===== src/rtl/text_term_if.sv =====
// Event inputs and character-buffer/cursor outputs of the terminal controller.
// The master modport is the controller side; slave is the decoder/buffer side.
interface text_term_if #(
  parameter int CHAR_HORZ_W = 7,
  parameter int CHAR_VERT_W = 5
);
  logic                   ascii_vld;
  logic [7:0]             ascii;
  logic                   scancode_vld;
  logic [7:0]             scancode;
  logic                   char_write_en;
  logic [CHAR_HORZ_W-1:0] char_hpos;
  logic [CHAR_VERT_W-1:0] char_vpos;
  logic [7:0]             char_symbol;
  logic [CHAR_HORZ_W-1:0] cursor_hpos;
  logic [CHAR_VERT_W-1:0] cursor_vpos;
  logic                   cursor_valid;
  logic                   busy;

  modport master (
    input  ascii_vld, ascii, scancode_vld, scancode,
    output char_write_en, char_hpos, char_vpos, char_symbol,
    output cursor_hpos, cursor_vpos, cursor_valid, busy
  );

  modport slave (
    output ascii_vld, ascii, scancode_vld, scancode,
    input  char_write_en, char_hpos, char_vpos, char_symbol,
    input  cursor_hpos, cursor_vpos, cursor_valid, busy
  );
endinterface


===== src/rtl/text_term_ctrl.sv =====
// Terminal controller: turns keyboard events into character-buffer writes and
// cursor moves, with a full-screen clear sweep after reset and on Ctrl-L.
module text_term_ctrl #(
  parameter int CHAR_HORZ_CNT = 80,
  parameter int CHAR_VERT_CNT = 25,
  parameter int CHAR_HORZ_W   = $clog2(CHAR_HORZ_CNT),
  parameter int CHAR_VERT_W   = $clog2(CHAR_VERT_CNT)
) (
  input  logic       clk,
  input  logic       rst_n,
  text_term_if.master term
);

  typedef enum logic {CLEAR, IDLE} state_e;

  localparam logic [CHAR_HORZ_W-1:0] H_LAST = CHAR_HORZ_W'(CHAR_HORZ_CNT - 1);
  localparam logic [CHAR_VERT_W-1:0] V_LAST = CHAR_VERT_W'(CHAR_VERT_CNT - 1);
  localparam logic [7:0]             SPACE  = 8'h20;

  state_e                 state, state_nxt;
  logic [CHAR_HORZ_W-1:0] clr_h_p1, clr_h_p0, cur_h_p1, cur_h_p0, wr_h_p1, wr_h_p0;
  logic [CHAR_VERT_W-1:0] clr_v_p1, clr_v_p0, cur_v_p1, cur_v_p0, wr_v_p1, wr_v_p0;
  logic                   clr_done_p1, clr_done_p0, wr_en_p1, wr_en_p0;
  logic [7:0]             wr_sym_p1, wr_sym_p0;

  // Wrapping steps compare against the last index so non-power-of-two sizes work.
  function automatic logic [CHAR_HORZ_W-1:0] h_inc(input logic [CHAR_HORZ_W-1:0] h);
    return (h == H_LAST) ? '0 : h + CHAR_HORZ_W'(1);
  endfunction

  function automatic logic [CHAR_HORZ_W-1:0] h_dec(input logic [CHAR_HORZ_W-1:0] h);
    return (h == '0) ? H_LAST : h - CHAR_HORZ_W'(1);
  endfunction

  function automatic logic [CHAR_VERT_W-1:0] v_inc(input logic [CHAR_VERT_W-1:0] v);
    return (v == V_LAST) ? '0 : v + CHAR_VERT_W'(1);
  endfunction

  function automatic logic [CHAR_VERT_W-1:0] v_dec(input logic [CHAR_VERT_W-1:0] v);
    return (v == '0) ? V_LAST : v - CHAR_VERT_W'(1);
  endfunction

  always_ff @(posedge clk or negedge rst_n) begin
    if (!rst_n) begin
      state       <= CLEAR;
      clr_h_p1    <= '0;
      clr_v_p1    <= '0;
      clr_done_p1 <= 1'b0;
      cur_h_p1    <= '0;
      cur_v_p1    <= '0;
      wr_en_p1    <= 1'b0;
      wr_h_p1     <= '0;
      wr_v_p1     <= '0;
      wr_sym_p1   <= SPACE;
    end else begin
      state       <= state_nxt;
      clr_h_p1    <= clr_h_p0;
      clr_v_p1    <= clr_v_p0;
      clr_done_p1 <= clr_done_p0;
      cur_h_p1    <= cur_h_p0;
      cur_v_p1    <= cur_v_p0;
      wr_en_p1    <= wr_en_p0;
      wr_h_p1     <= wr_h_p0;
      wr_v_p1     <= wr_v_p0;
      wr_sym_p1   <= wr_sym_p0;
    end
  end

  always_comb begin
    state_nxt   = state;
    clr_h_p0    = clr_h_p1;
    clr_v_p0    = clr_v_p1;
    clr_done_p0 = clr_done_p1;
    cur_h_p0    = cur_h_p1;
    cur_v_p0    = cur_v_p1;
    wr_en_p0    = 1'b0;
    wr_h_p0     = wr_h_p1;
    wr_v_p0     = wr_v_p1;
    wr_sym_p0   = wr_sym_p1;
    unique case (state)
      CLEAR: begin
        // The done flag holds CLEAR for one extra cycle so busy covers the last write.
        if (clr_done_p1) begin
          state_nxt   = IDLE;
          clr_done_p0 = 1'b0;
          cur_h_p0    = '0;
          cur_v_p0    = '0;
        end else begin
          wr_en_p0  = 1'b1;
          wr_h_p0   = clr_h_p1;
          wr_v_p0   = clr_v_p1;
          wr_sym_p0 = SPACE;
          clr_h_p0  = h_inc(clr_h_p1);
          if (clr_h_p1 == H_LAST) begin
            clr_v_p0    = v_inc(clr_v_p1);
            clr_done_p0 = (clr_v_p1 == V_LAST);
          end
        end
      end
      IDLE: begin
        if (term.ascii_vld) begin
          if (term.ascii >= 8'h20 && term.ascii <= 8'h7E) begin
            wr_en_p0  = 1'b1;
            wr_h_p0   = cur_h_p1;
            wr_v_p0   = cur_v_p1;
            wr_sym_p0 = term.ascii;
            cur_h_p0  = h_inc(cur_h_p1);
            if (cur_h_p1 == H_LAST) cur_v_p0 = v_inc(cur_v_p1);
          end else begin
            case (term.ascii)
              8'h0D: begin
                cur_h_p0 = '0;
                cur_v_p0 = v_inc(cur_v_p1);
              end
              8'h08: begin
                if (cur_h_p1 != '0 || cur_v_p1 != '0) begin
                  cur_h_p0  = h_dec(cur_h_p1);
                  cur_v_p0  = (cur_h_p1 == '0) ? v_dec(cur_v_p1) : cur_v_p1;
                  wr_en_p0  = 1'b1;
                  wr_h_p0   = h_dec(cur_h_p1);
                  wr_v_p0   = (cur_h_p1 == '0) ? v_dec(cur_v_p1) : cur_v_p1;
                  wr_sym_p0 = SPACE;
                end
              end
              8'h0C: begin
                // Cell (0,0) is written right away; the sweep resumes at the next cell.
                state_nxt   = CLEAR;
                wr_en_p0    = 1'b1;
                wr_h_p0     = '0;
                wr_v_p0     = '0;
                wr_sym_p0   = SPACE;
                cur_h_p0    = '0;
                cur_v_p0    = '0;
                clr_h_p0    = h_inc('0);
                clr_v_p0    = (H_LAST == '0) ? v_inc('0) : '0;
                clr_done_p0 = (H_LAST == '0) && (V_LAST == '0);
              end
              default: ;
            endcase
          end
        end else if (term.scancode_vld) begin
          case (term.scancode)
            8'h6B:   cur_h_p0 = h_dec(cur_h_p1);
            8'h74:   cur_h_p0 = h_inc(cur_h_p1);
            8'h75:   cur_v_p0 = v_dec(cur_v_p1);
            8'h72:   cur_v_p0 = v_inc(cur_v_p1);
            default: ;
          endcase
        end
      end
      default: state_nxt = CLEAR;
    endcase
  end

  assign term.char_write_en = wr_en_p1;
  assign term.char_hpos     = wr_h_p1;
  assign term.char_vpos     = wr_v_p1;
  assign term.char_symbol   = wr_sym_p1;
  assign term.cursor_hpos   = cur_h_p1;
  assign term.cursor_vpos   = cur_v_p1;
  assign term.cursor_valid  = (state == IDLE);
  assign term.busy          = (state == CLEAR);

endmodule

===== src/flat_wrapper.sv =====
// flat-port wrapper written by rule: the top's interface ports become plain ports
module text_term_ctrl_flat 
#(
  parameter int CHAR_HORZ_CNT = 80,
  parameter int CHAR_VERT_CNT = 25,
  parameter int CHAR_HORZ_W   = $clog2(CHAR_HORZ_CNT),
  parameter int CHAR_VERT_W   = $clog2(CHAR_VERT_CNT)
)
  (clk, rst_n, term_ascii_vld, term_ascii, term_scancode_vld, term_scancode, term_char_write_en, term_char_hpos, term_char_vpos, term_char_symbol, term_cursor_hpos, term_cursor_vpos, term_cursor_valid, term_busy);
  text_term_if #(.CHAR_HORZ_W(CHAR_HORZ_W), .CHAR_VERT_W(CHAR_VERT_W)) term_i ();
  input  logic clk;
  input  logic rst_n;
  input wire logic [$bits(term_i.ascii_vld)-1:0] term_ascii_vld;
  input wire logic [$bits(term_i.ascii)-1:0] term_ascii;
  input wire logic [$bits(term_i.scancode_vld)-1:0] term_scancode_vld;
  input wire logic [$bits(term_i.scancode)-1:0] term_scancode;
  output wire logic [$bits(term_i.char_write_en)-1:0] term_char_write_en;
  output wire logic [$bits(term_i.char_hpos)-1:0] term_char_hpos;
  output wire logic [$bits(term_i.char_vpos)-1:0] term_char_vpos;
  output wire logic [$bits(term_i.char_symbol)-1:0] term_char_symbol;
  output wire logic [$bits(term_i.cursor_hpos)-1:0] term_cursor_hpos;
  output wire logic [$bits(term_i.cursor_vpos)-1:0] term_cursor_vpos;
  output wire logic [$bits(term_i.cursor_valid)-1:0] term_cursor_valid;
  output wire logic [$bits(term_i.busy)-1:0] term_busy;
  assign term_i.ascii_vld = term_ascii_vld;
  assign term_i.ascii = term_ascii;
  assign term_i.scancode_vld = term_scancode_vld;
  assign term_i.scancode = term_scancode;
  assign term_char_write_en = term_i.char_write_en;
  assign term_char_hpos = term_i.char_hpos;
  assign term_char_vpos = term_i.char_vpos;
  assign term_char_symbol = term_i.char_symbol;
  assign term_cursor_hpos = term_i.cursor_hpos;
  assign term_cursor_vpos = term_i.cursor_vpos;
  assign term_cursor_valid = term_i.cursor_valid;
  assign term_busy = term_i.busy;
  text_term_ctrl #(.CHAR_HORZ_CNT(CHAR_HORZ_CNT), .CHAR_VERT_CNT(CHAR_VERT_CNT), .CHAR_HORZ_W(CHAR_HORZ_W), .CHAR_VERT_W(CHAR_VERT_W)) u_core (.clk(clk), .rst_n(rst_n), .term(term_i));
endmodule

===== config.mk =====
export PLATFORM = asap7
export DESIGN_NAME = text_term_ctrl_flat
export DESIGN_NICKNAME = d
export VERILOG_FILES = /design/src/rtl/text_term_if.sv /design/src/rtl/text_term_ctrl.sv /design/src/flat_wrapper.sv
export SDC_FILE = /design/constraint.sdc
export NUM_CORES = 1
export LEC_CHECK = 0
export BUFFER_PORTS_ARGS = -buffer_cell BUFx2_ASAP7_75t_R
export CAP_MARGIN = 25
export CELL_PAD_IN_SITES_DETAIL_PLACEMENT = 2
export CELL_PAD_IN_SITES_GLOBAL_PLACEMENT = 2
export CORE_ASPECT_RATIO = 1.75
export CORE_MARGIN = 1
export CORE_UTILIZATION = 35
export CORNER = WC
export DETAILED_ROUTE_END_ITERATION = 12
export PLACE_DENSITY = 0.88
export SYNTH_ARGS = -nofsm -noshare
export SYNTH_HDL_FRONTEND = slang
export SYNTH_SLANG_ARGS = --single-unit

===== constraint.sdc =====
# times in ps, capacitances in fF
create_clock -name clk -period 1520 [get_ports clk]
set_input_delay 152 -clock clk [delete_from_list [all_inputs] [get_ports clk]]
set_output_delay 152 -clock clk [all_outputs]
set_load 1 [all_outputs]

==> results of run 1 <==
cell type report:
| type | instances | area share, % |
|---|---|---|
| timing repair buffer | 55 | 6.70 |
| tie | 47 | 3.43 |
| sequential | 46 | 29.1 |
| inverter | 60 | 4.43 |
| tap | 118 | 5.75 |
| clock buffer | 6 | 1.19 |
| multi-input combinational | 275 | 49.1 |
| clock inverter | 2 | 0.317 |
worst max path at each step:
stage / startpoint / end / slack [ps]
2_1_floorplan: term_ascii[7] / u_core.term.char_hpos[6] / 933
3_3_place_gp: term_ascii[6] / u_core.term.char_hpos[6] / 827
3_5_place_dp: term_ascii[6] / u_core.term.char_hpos[6] / 822
4_1_cts: u_core.term.cursor_hpos[1] / u_core.term.char_hpos[6] / 878
5_1_grt: u_core.term.cursor_valid / u_core.term.char_hpos[6] / 844
6_report: u_core.term.cursor_hpos[1] / u_core.term.char_hpos[6] / 869
registers in the layout (all words and copies together) (netlist names):
| register | flops |
|---|---|
| u_core.clr_done_p1 | 1 |
| u_core.clr_h_p1 | 7 |
| u_core.clr_v_p1 | 5 |
| u_core.term.char_hpos | 7 |
| u_core.term.char_symbol | 7 |
| u_core.term.char_vpos | 5 |
| u_core.term.char_write_en | 1 |
| u_core.term.cursor_hpos | 7 |
| u_core.term.cursor_valid | 1 |
| u_core.term.cursor_vpos | 5 |
per-stage QoR:
stage | setup WS [ps] | power [mW] | area, um2 | hold slack [ps]
global placement | 827 | 0.0231 | 59.0 | 91.6
CTS | 878 | 0.0402 | 59.9 | 92.3
finish | 869 | 0.0402 | 59.9 | 92.2
global route | 844 | 0.0412 | 59.9 | 96.2
floorplan | 933 | 0.0214 | 53.8 | 80.7
detailed placement | 822 | 0.0231 | 59.0 | 92.8
metal layers:
metal,track usage [%],wire (um)
M6,0,0
M2,15.2,443
M7,0,0
M4,1.27,72
M5,2.51,47
M3,21.0,827
logic make-up (layout without fill, tap and decap cells):
group                  Yosys count  count (layout)
AND/OR/NAND/NOR                155             155
AO/OA/AOI/OAI                  110             110
buffers and inverters           89             123
flip-flops                      46              46
XOR/XNOR                        10              10
other                            2              47
power groups by stage:
stage / clock network, mW / registers (mW) / logic (mW)
5_1_grt: 0.0184 / 0.0184 / 0.00445
3_3_place_gp: 0 / 0.0190 / 0.00409
3_5_place_dp: 0 / 0.0190 / 0.00417
2_1_floorplan: 0 / 0.0189 / 0.00253
4_1_cts: 0.0177 / 0.0184 / 0.00418
6_report: 0.0176 / 0.0184 / 0.00422
layout by cell type (no fill, tap or decap), types with 2 or more instances in the layout:
| cell | n |
|---|---|
| BUFx2 | 55 |
| OR2x2 | 9 |
| INVx1 | 59 |
| OA31x2 | 3 |
| AND2x2 | 29 |
| NOR2x1 | 12 |
| OA211x2 | 8 |
| OR5x1 | 5 |
| XOR2x2 | 2 |
| OA21x2 | 18 |
| AO222x2 | 6 |
| OR4x1 | 14 |
| AND4x1 | 13 |
| AND5x1 | 5 |
| NAND3x1 | 6 |
| AO221x1 | 11 |
| NAND2x1 | 24 |
| AO21x1 | 41 |
| DFFASRHQNx1 | 46 |
| XNOR2x2 | 8 |
| OAI21x1 | 3 |
| OR3x1 | 11 |
| OA222x2 | 3 |
| BUFx4 | 5 |
| AO32x1 | 3 |
| AND3x1 | 25 |
| TIEHIx1 | 46 |
| AOI221x1 | 3 |
| AOI21x1 | 7 |
| AO22x1 | 2 |
critical path: stages, from the launching register on:
cell	delay, ps
DFFASRHQNx1	146
AND5x1	136
NAND2x1	57
OA31x2	54
NAND2x2	63
INVx3	62
OA211x2	77
AOI21x1	21
==> run metrics, run 1 <==
status finished clean; top-count cell post-synth INVx1; R2R Setup Slk 869 ps; simple-gate share of the synthesized area 28.6%; Slew HR a little under two fifths; final cell count without fillers 609; Worst setup SP type flop; grt ovf 0; XOR/XNOR Fraction of Synth Area under 10%; minimum clock period around 650 ps; Pleak between 700 and 800 nW; Filler cells about 970; post-synth top area share 33.6%; final setup fails 0; Comb power frac 10.5%; pin count of the biggest net entering global routing 26; CP required 1580 ps; register area share after synthesis roughly 34%; Root Buffer BUFx4; Max Root-Sink Buffers 2; Adder-Cell Fraction of Synth Area 0%; Avg Inst Size Synth 0.126 um2; H-tree depth 2; Worst setup EP type flop; utilization after layout 41.2%; TritonCTS clock tree done; first-pass detailed-route iteration total 4; Routability Congestion around 0.56; # diodes 0; CTS resizes 0; Area Overhead vs Synth 15.5%; arrival time worst endpoint 711 ps; RSZ-0062 raised after global routing no; Multi-input gate area approximately 30 um2; final hold vios 0; worst hold path type in -> async; # clock sinks between 40 and 50; DRC violations left 0; Worst-Margin Slew 200 ps; die width 11.2 um; top_reg_cell synth DFFASRHQNx1; core box area 145 um2; # Post-CTS Setup Buffers 0; Post-CTS Hold Buffers 0; Seq. cell area 17.4 um2; Gate Count Post-Synth ~400; post-DR wirelength/cell 2.28 um; first-pass GRT wire length 2140 um; setup tns final 0 ps; Async SR Flop Fraction 100%; Netlist cell types 37; worst vdd ir 0.265 mV; main combinational cell family by area after synthesis simple AND/OR/NAND/NOR gates; PD cells between 600 and 700 nW/um2; post-synthesis compound-gate area fraction between 20 and 30%; r2r endpoint u_core.term.char_hpos[6]; via/cell ratio 6.87; Switch Pwr roughly 13 uW; Row Count 59; Antenna Nets Post-Route 0; worst-path fanout max 20; Slew Limit Fails 0; Initial Utilization a little over a third; Port-buffer cells 53; yosys warns 1; MaxCap Viol Count 0; clock network power share 43.8%; vias 4182; Seq pwr share around 46%; DIE HEIGHT 18.1 um; type of the worst setup path reg -> reg; ranking of synthesized cells by area DFFASRHQNx1, AO21x1, INVx1, AND2x2, AND3x1; I/O pins 55; DRT iter0 DRCs 119; final period utilization 42.8%; gr usage total 8.39%; number of CTS-inserted buffers 5; DIE AREA 203 um2; Clk Latency, worst-skew pair 86 ps; internal power 26.6 uW; largest area contributor in the netlist DFFASRHQNx1; R2R Path Start u_core.term.cursor_hpos[1]; Clock Skew roughly 7.4 ps; Post-Place Cells 601; fmax 1.54 GHz; net switching share of the total power 32.0%; Reg2Reg Depth 7; most instantiated cells after synthesis INVx1, DFFASRHQNx1, AO21x1; Yosys reg bits 46; share of layout cells above drive strength 1 31.0%; post-synthesis cell area 51.8 um2; vias in the first global route 4101; final net count between 500 and 600; half-perimeter wire length after detailed placement approximately 1100 um; CTS clk-pin slew, worst paths 46 ps; total wire length 1390 um
No activity file was read; power rests on OpenSTA's default activity.
==> run 2, diff against run 1 <==
--- a/config.mk
+++ b/config.mk
@@ -5,6 +5,7 @@
 export SDC_FILE = /design/constraint.sdc
 export NUM_CORES = 1
 export LEC_CHECK = 0
+export ABC_AREA = 1
 export BUFFER_PORTS_ARGS = -buffer_cell BUFx2_ASAP7_75t_R
 export CAP_MARGIN = 25
 export CELL_PAD_IN_SITES_DETAIL_PLACEMENT = 2
@@ -14,7 +15,7 @@
 export CORE_UTILIZATION = 35
 export CORNER = WC
 export DETAILED_ROUTE_END_ITERATION = 12
-export PLACE_DENSITY = 0.88
+export PLACE_DENSITY = 0.91
 export SYNTH_ARGS = -nofsm -noshare
 export SYNTH_HDL_FRONTEND = slang
 export SYNTH_SLANG_ARGS = --single-unit
==> constraint.sdc (replaced) <==
# times in ps, capacitances in fF
create_clock -name clk -period 580 [get_ports clk]
set_input_delay 58 -clock clk [delete_from_list [all_inputs] [get_ports clk]]
set_output_delay 58 -clock clk [all_outputs]
set_load 1 [all_outputs]
==> run 2 against run 1 <==
Die area up 11%. Combinational power rose to 60 times the previous value. Sequential cell count unchanged. Highest routed layer unchanged.
==> run metrics, run 2 <==
status finished clean; core box area 165 um2 (+14%); R2R Path Start u_core.term.cursor_hpos[5]; Gate Count Post-Synth 481 (+17%); top-count cell post-synth OAI21x1; top_reg_cell synth DFFASRHQNx1; Row Count 63 (+6.8%); R2R Setup Slk 29 ps (-840 ps); minimum clock period 551 ps (-100 ps); Max Root-Sink Buffers 2 (unchanged); Area Overhead vs Synth 16.2%; first-pass GRT wire length 2290 um (+7.1%); fmax 1.82 GHz (+18%); Initial Utilization 35.5% (-0.16 points); Port-buffer cells 53 (unchanged); arrival time worst endpoint 632 ps (-78 ps); Slew HR 23.9% (-14 points); Post-Place Cells 698 (+16%); yosys warns 1 (unchanged); Worst setup SP type flop; final period utilization 94.9% (+52 points); gr usage total 8.17% (-0.22 points); first-pass detailed-route iteration total 4 (unchanged); final setup fails 0 (unchanged); Root Buffer BUFx4; Netlist cell types 33 (-11%); Reg2Reg Depth 9 (+2); type of the worst setup path reg -> reg; post-DR wirelength/cell 2.07 um (-9.3%); grt ovf 0 (unchanged); setup tns final 0 ps (unchanged); post-synthesis compound-gate area fraction 31.4% (+6.4 points); Pleak 633 nW (-10%); Seq. cell area 17.4 um2 (unchanged); Adder-Cell Fraction of Synth Area 0% (unchanged); final cell count without fillers 707 (+16%); dpl ws 30.2 ps (-792 ps); vias 4262 (+1.9%); RSZ-0062 raised after global routing no; post-synthesis cell area 58.7 um2 (+13%); register area share after synthesis 29.7% (-3.9 points); most instantiated cells after synthesis OAI21x1, INVx1, NAND2x1; MaxCap Viol Count 0 (unchanged); I/O pins 55 (unchanged); DIE AREA 226 um2 (+11%); Worst setup EP type flop; PD cells 5890 nW/um2 (+780%); final hold vios 0 (unchanged); Async SR Flop Fraction 100% (unchanged); die width 11.8 um (+5.3%); half-perimeter wire length after detailed placement 1270 um (+11%); H-tree depth 2 (unchanged); # clock sinks 46 (unchanged); simple-gate share of the synthesized area 25.9% (-2.7 points); XOR/XNOR Fraction of Synth Area 3.55% (+0.46 points); share of layout cells above drive strength 1 22.9% (-8.1 points); PnR worst setup slack 29.3 ps (-840 ps); post-synth top area share 29.7% (-3.9 points); most frequent cells in the layout OAI21x1, INVx1, BUFx2; final net count 600 (+18%); largest area contributor in the netlist DFFASRHQNx1; Clock Skew 6.32 ps (-1.13 ps); TritonCTS clock tree done; Antenna Nets Post-Route 0 (unchanged); pin count of the biggest net entering global routing 26 (unchanged); CP required 662 ps (-918 ps); Total Power 402 uW (+900%); Filler cells 1058 (+9.6%); DIE HEIGHT 19.1 um (+5.7%); CTS resizes 0 (unchanged); Multi-input gate area 35.7 um2 (+22%); ranking of synthesized cells by area DFFASRHQNx1, OAI21x1, NAND2x1, NOR2x1, AOI21x1; via/cell ratio 6.03 (-12%); Clk Latency, worst-skew pair 86 ps (about the same); total wire length 1460 um (+5.2%); hold-critical path depth 3; CTS clk-pin slew, worst paths 42 ps (-4 ps); worst hold path type in -> reg; commonest non-fill, non-tap cell in the layout OAI21x1; number of CTS-inserted buffers 5 (unchanged); Worst-Margin Slew 243 ps (+43.8 ps); main combinational cell family by area after synthesis compound AO/OA/AOI/OAI gates; worst-path fanout max 12 (-40%); worst vdd ir 1.86 mV (+600%); hold_sp term_ascii[3]; Yosys reg bits 46 (unchanged); Routability Congestion 0.581 (+3.0%); Slew Limit Fails 0 (unchanged); DRT iter0 DRCs 47 (-61%); vias in the first global route 4374 (+6.7%); Avg Inst Size Synth 0.122 um2 (-3.0%); Critical path origin u_core.term.cursor_hpos[5]; # diodes 0 (unchanged); DRC violations left 0 (unchanged)
run 2: cell count changes after synthesis, moves of 16 or more:
cell,previous run,this run
OAI21x1,3,86
NOR2x1,12,53
NAND2x1,24,55
AO21x1,41,11
AOI21x1,7,31
INVx1,59,82
AND3x1,25,8
BUFx2,25,9
run 2: timing repair:
item,4_1_cts,5_1_grt
setup buffers,0,0
hold endpoints to repair,7,0
hold buffers,1,0
run 2: final timing paths:
path	to
max	u_core.term.cursor_vpos[1]
min	u_core.term.char_symbol[3]
max reg2reg	u_core.term.cursor_vpos[1]
min reg2reg	u_core.term.char_symbol[6]
max in group asynchronous	u_core.clr_h_p1[6]
min in group asynchronous	u_core.clr_v_p1[1]
run 2: report_power, final:
part           internal [mW]  leakage [nW]  switching [mW]
logic                  0.102           519           0.152
registers             0.0870           100          0.0169
clock network         0.0179          13.7          0.0253
total                  0.207           633           0.194
run 2: final cells by class:
class,instances,area share [%]
clock buffers,6,1.00
clock inverters,2,0.214
inverters,86,5.73
multi-input cells,331,52.4
flip-flops and latches,46,25.6
well taps,126,5.39
tie cells,47,3.01
repair buffers,63,6.73
run 2: kinds of logic (layout without fill, tap and decap cells):
logic type / Yosys count / in the layout
buffers and inverters: 102 / 157
and+or+nand+nor: 160 / 160
other: 2 / 47
DFF: 46 / 46
xor gates and xnor gates: 13 / 13
AOI/OAI and AO/OA: 158 / 158
run 2: per-layer routing:
metal / global-route usage, % / up-vias / routed length, um
M1: - / 1688 / -
M2: 14.1 / 2400 / 450
M3: 21.0 / 146 / 900
M4: 1.31 / 28 / 77
M5: 2.26 / 0 / 35
M6: 0 / 0 / 0
M7: 0 / - / 0
run 2: critical path, cell delays in order (launching register included):
cell and delay, ps:
DFFASRHQNx1 119, AND2x2 51, NAND2x1 31, NOR2x2 58
NAND2x2 39, NOR2x2 28, AOI21x1 37, INVx1 100
OAI21x1 52, OAI21x1 24
run 2: metrics by stage:
step | util (%) | hold WS, ps | area, um2
3_5_place_dp | 40.7 | 96.3 | 67.3
2_1_floorplan | - | 15.2 | 60.7
6_report | 41.3 | 9.40 | 68.2
4_1_cts | 41.3 | 5.52 | 68.2
3_3_place_gp | 40.7 | 94.4 | 67.3
5_1_grt | 41.3 | 5.20 | 68.2
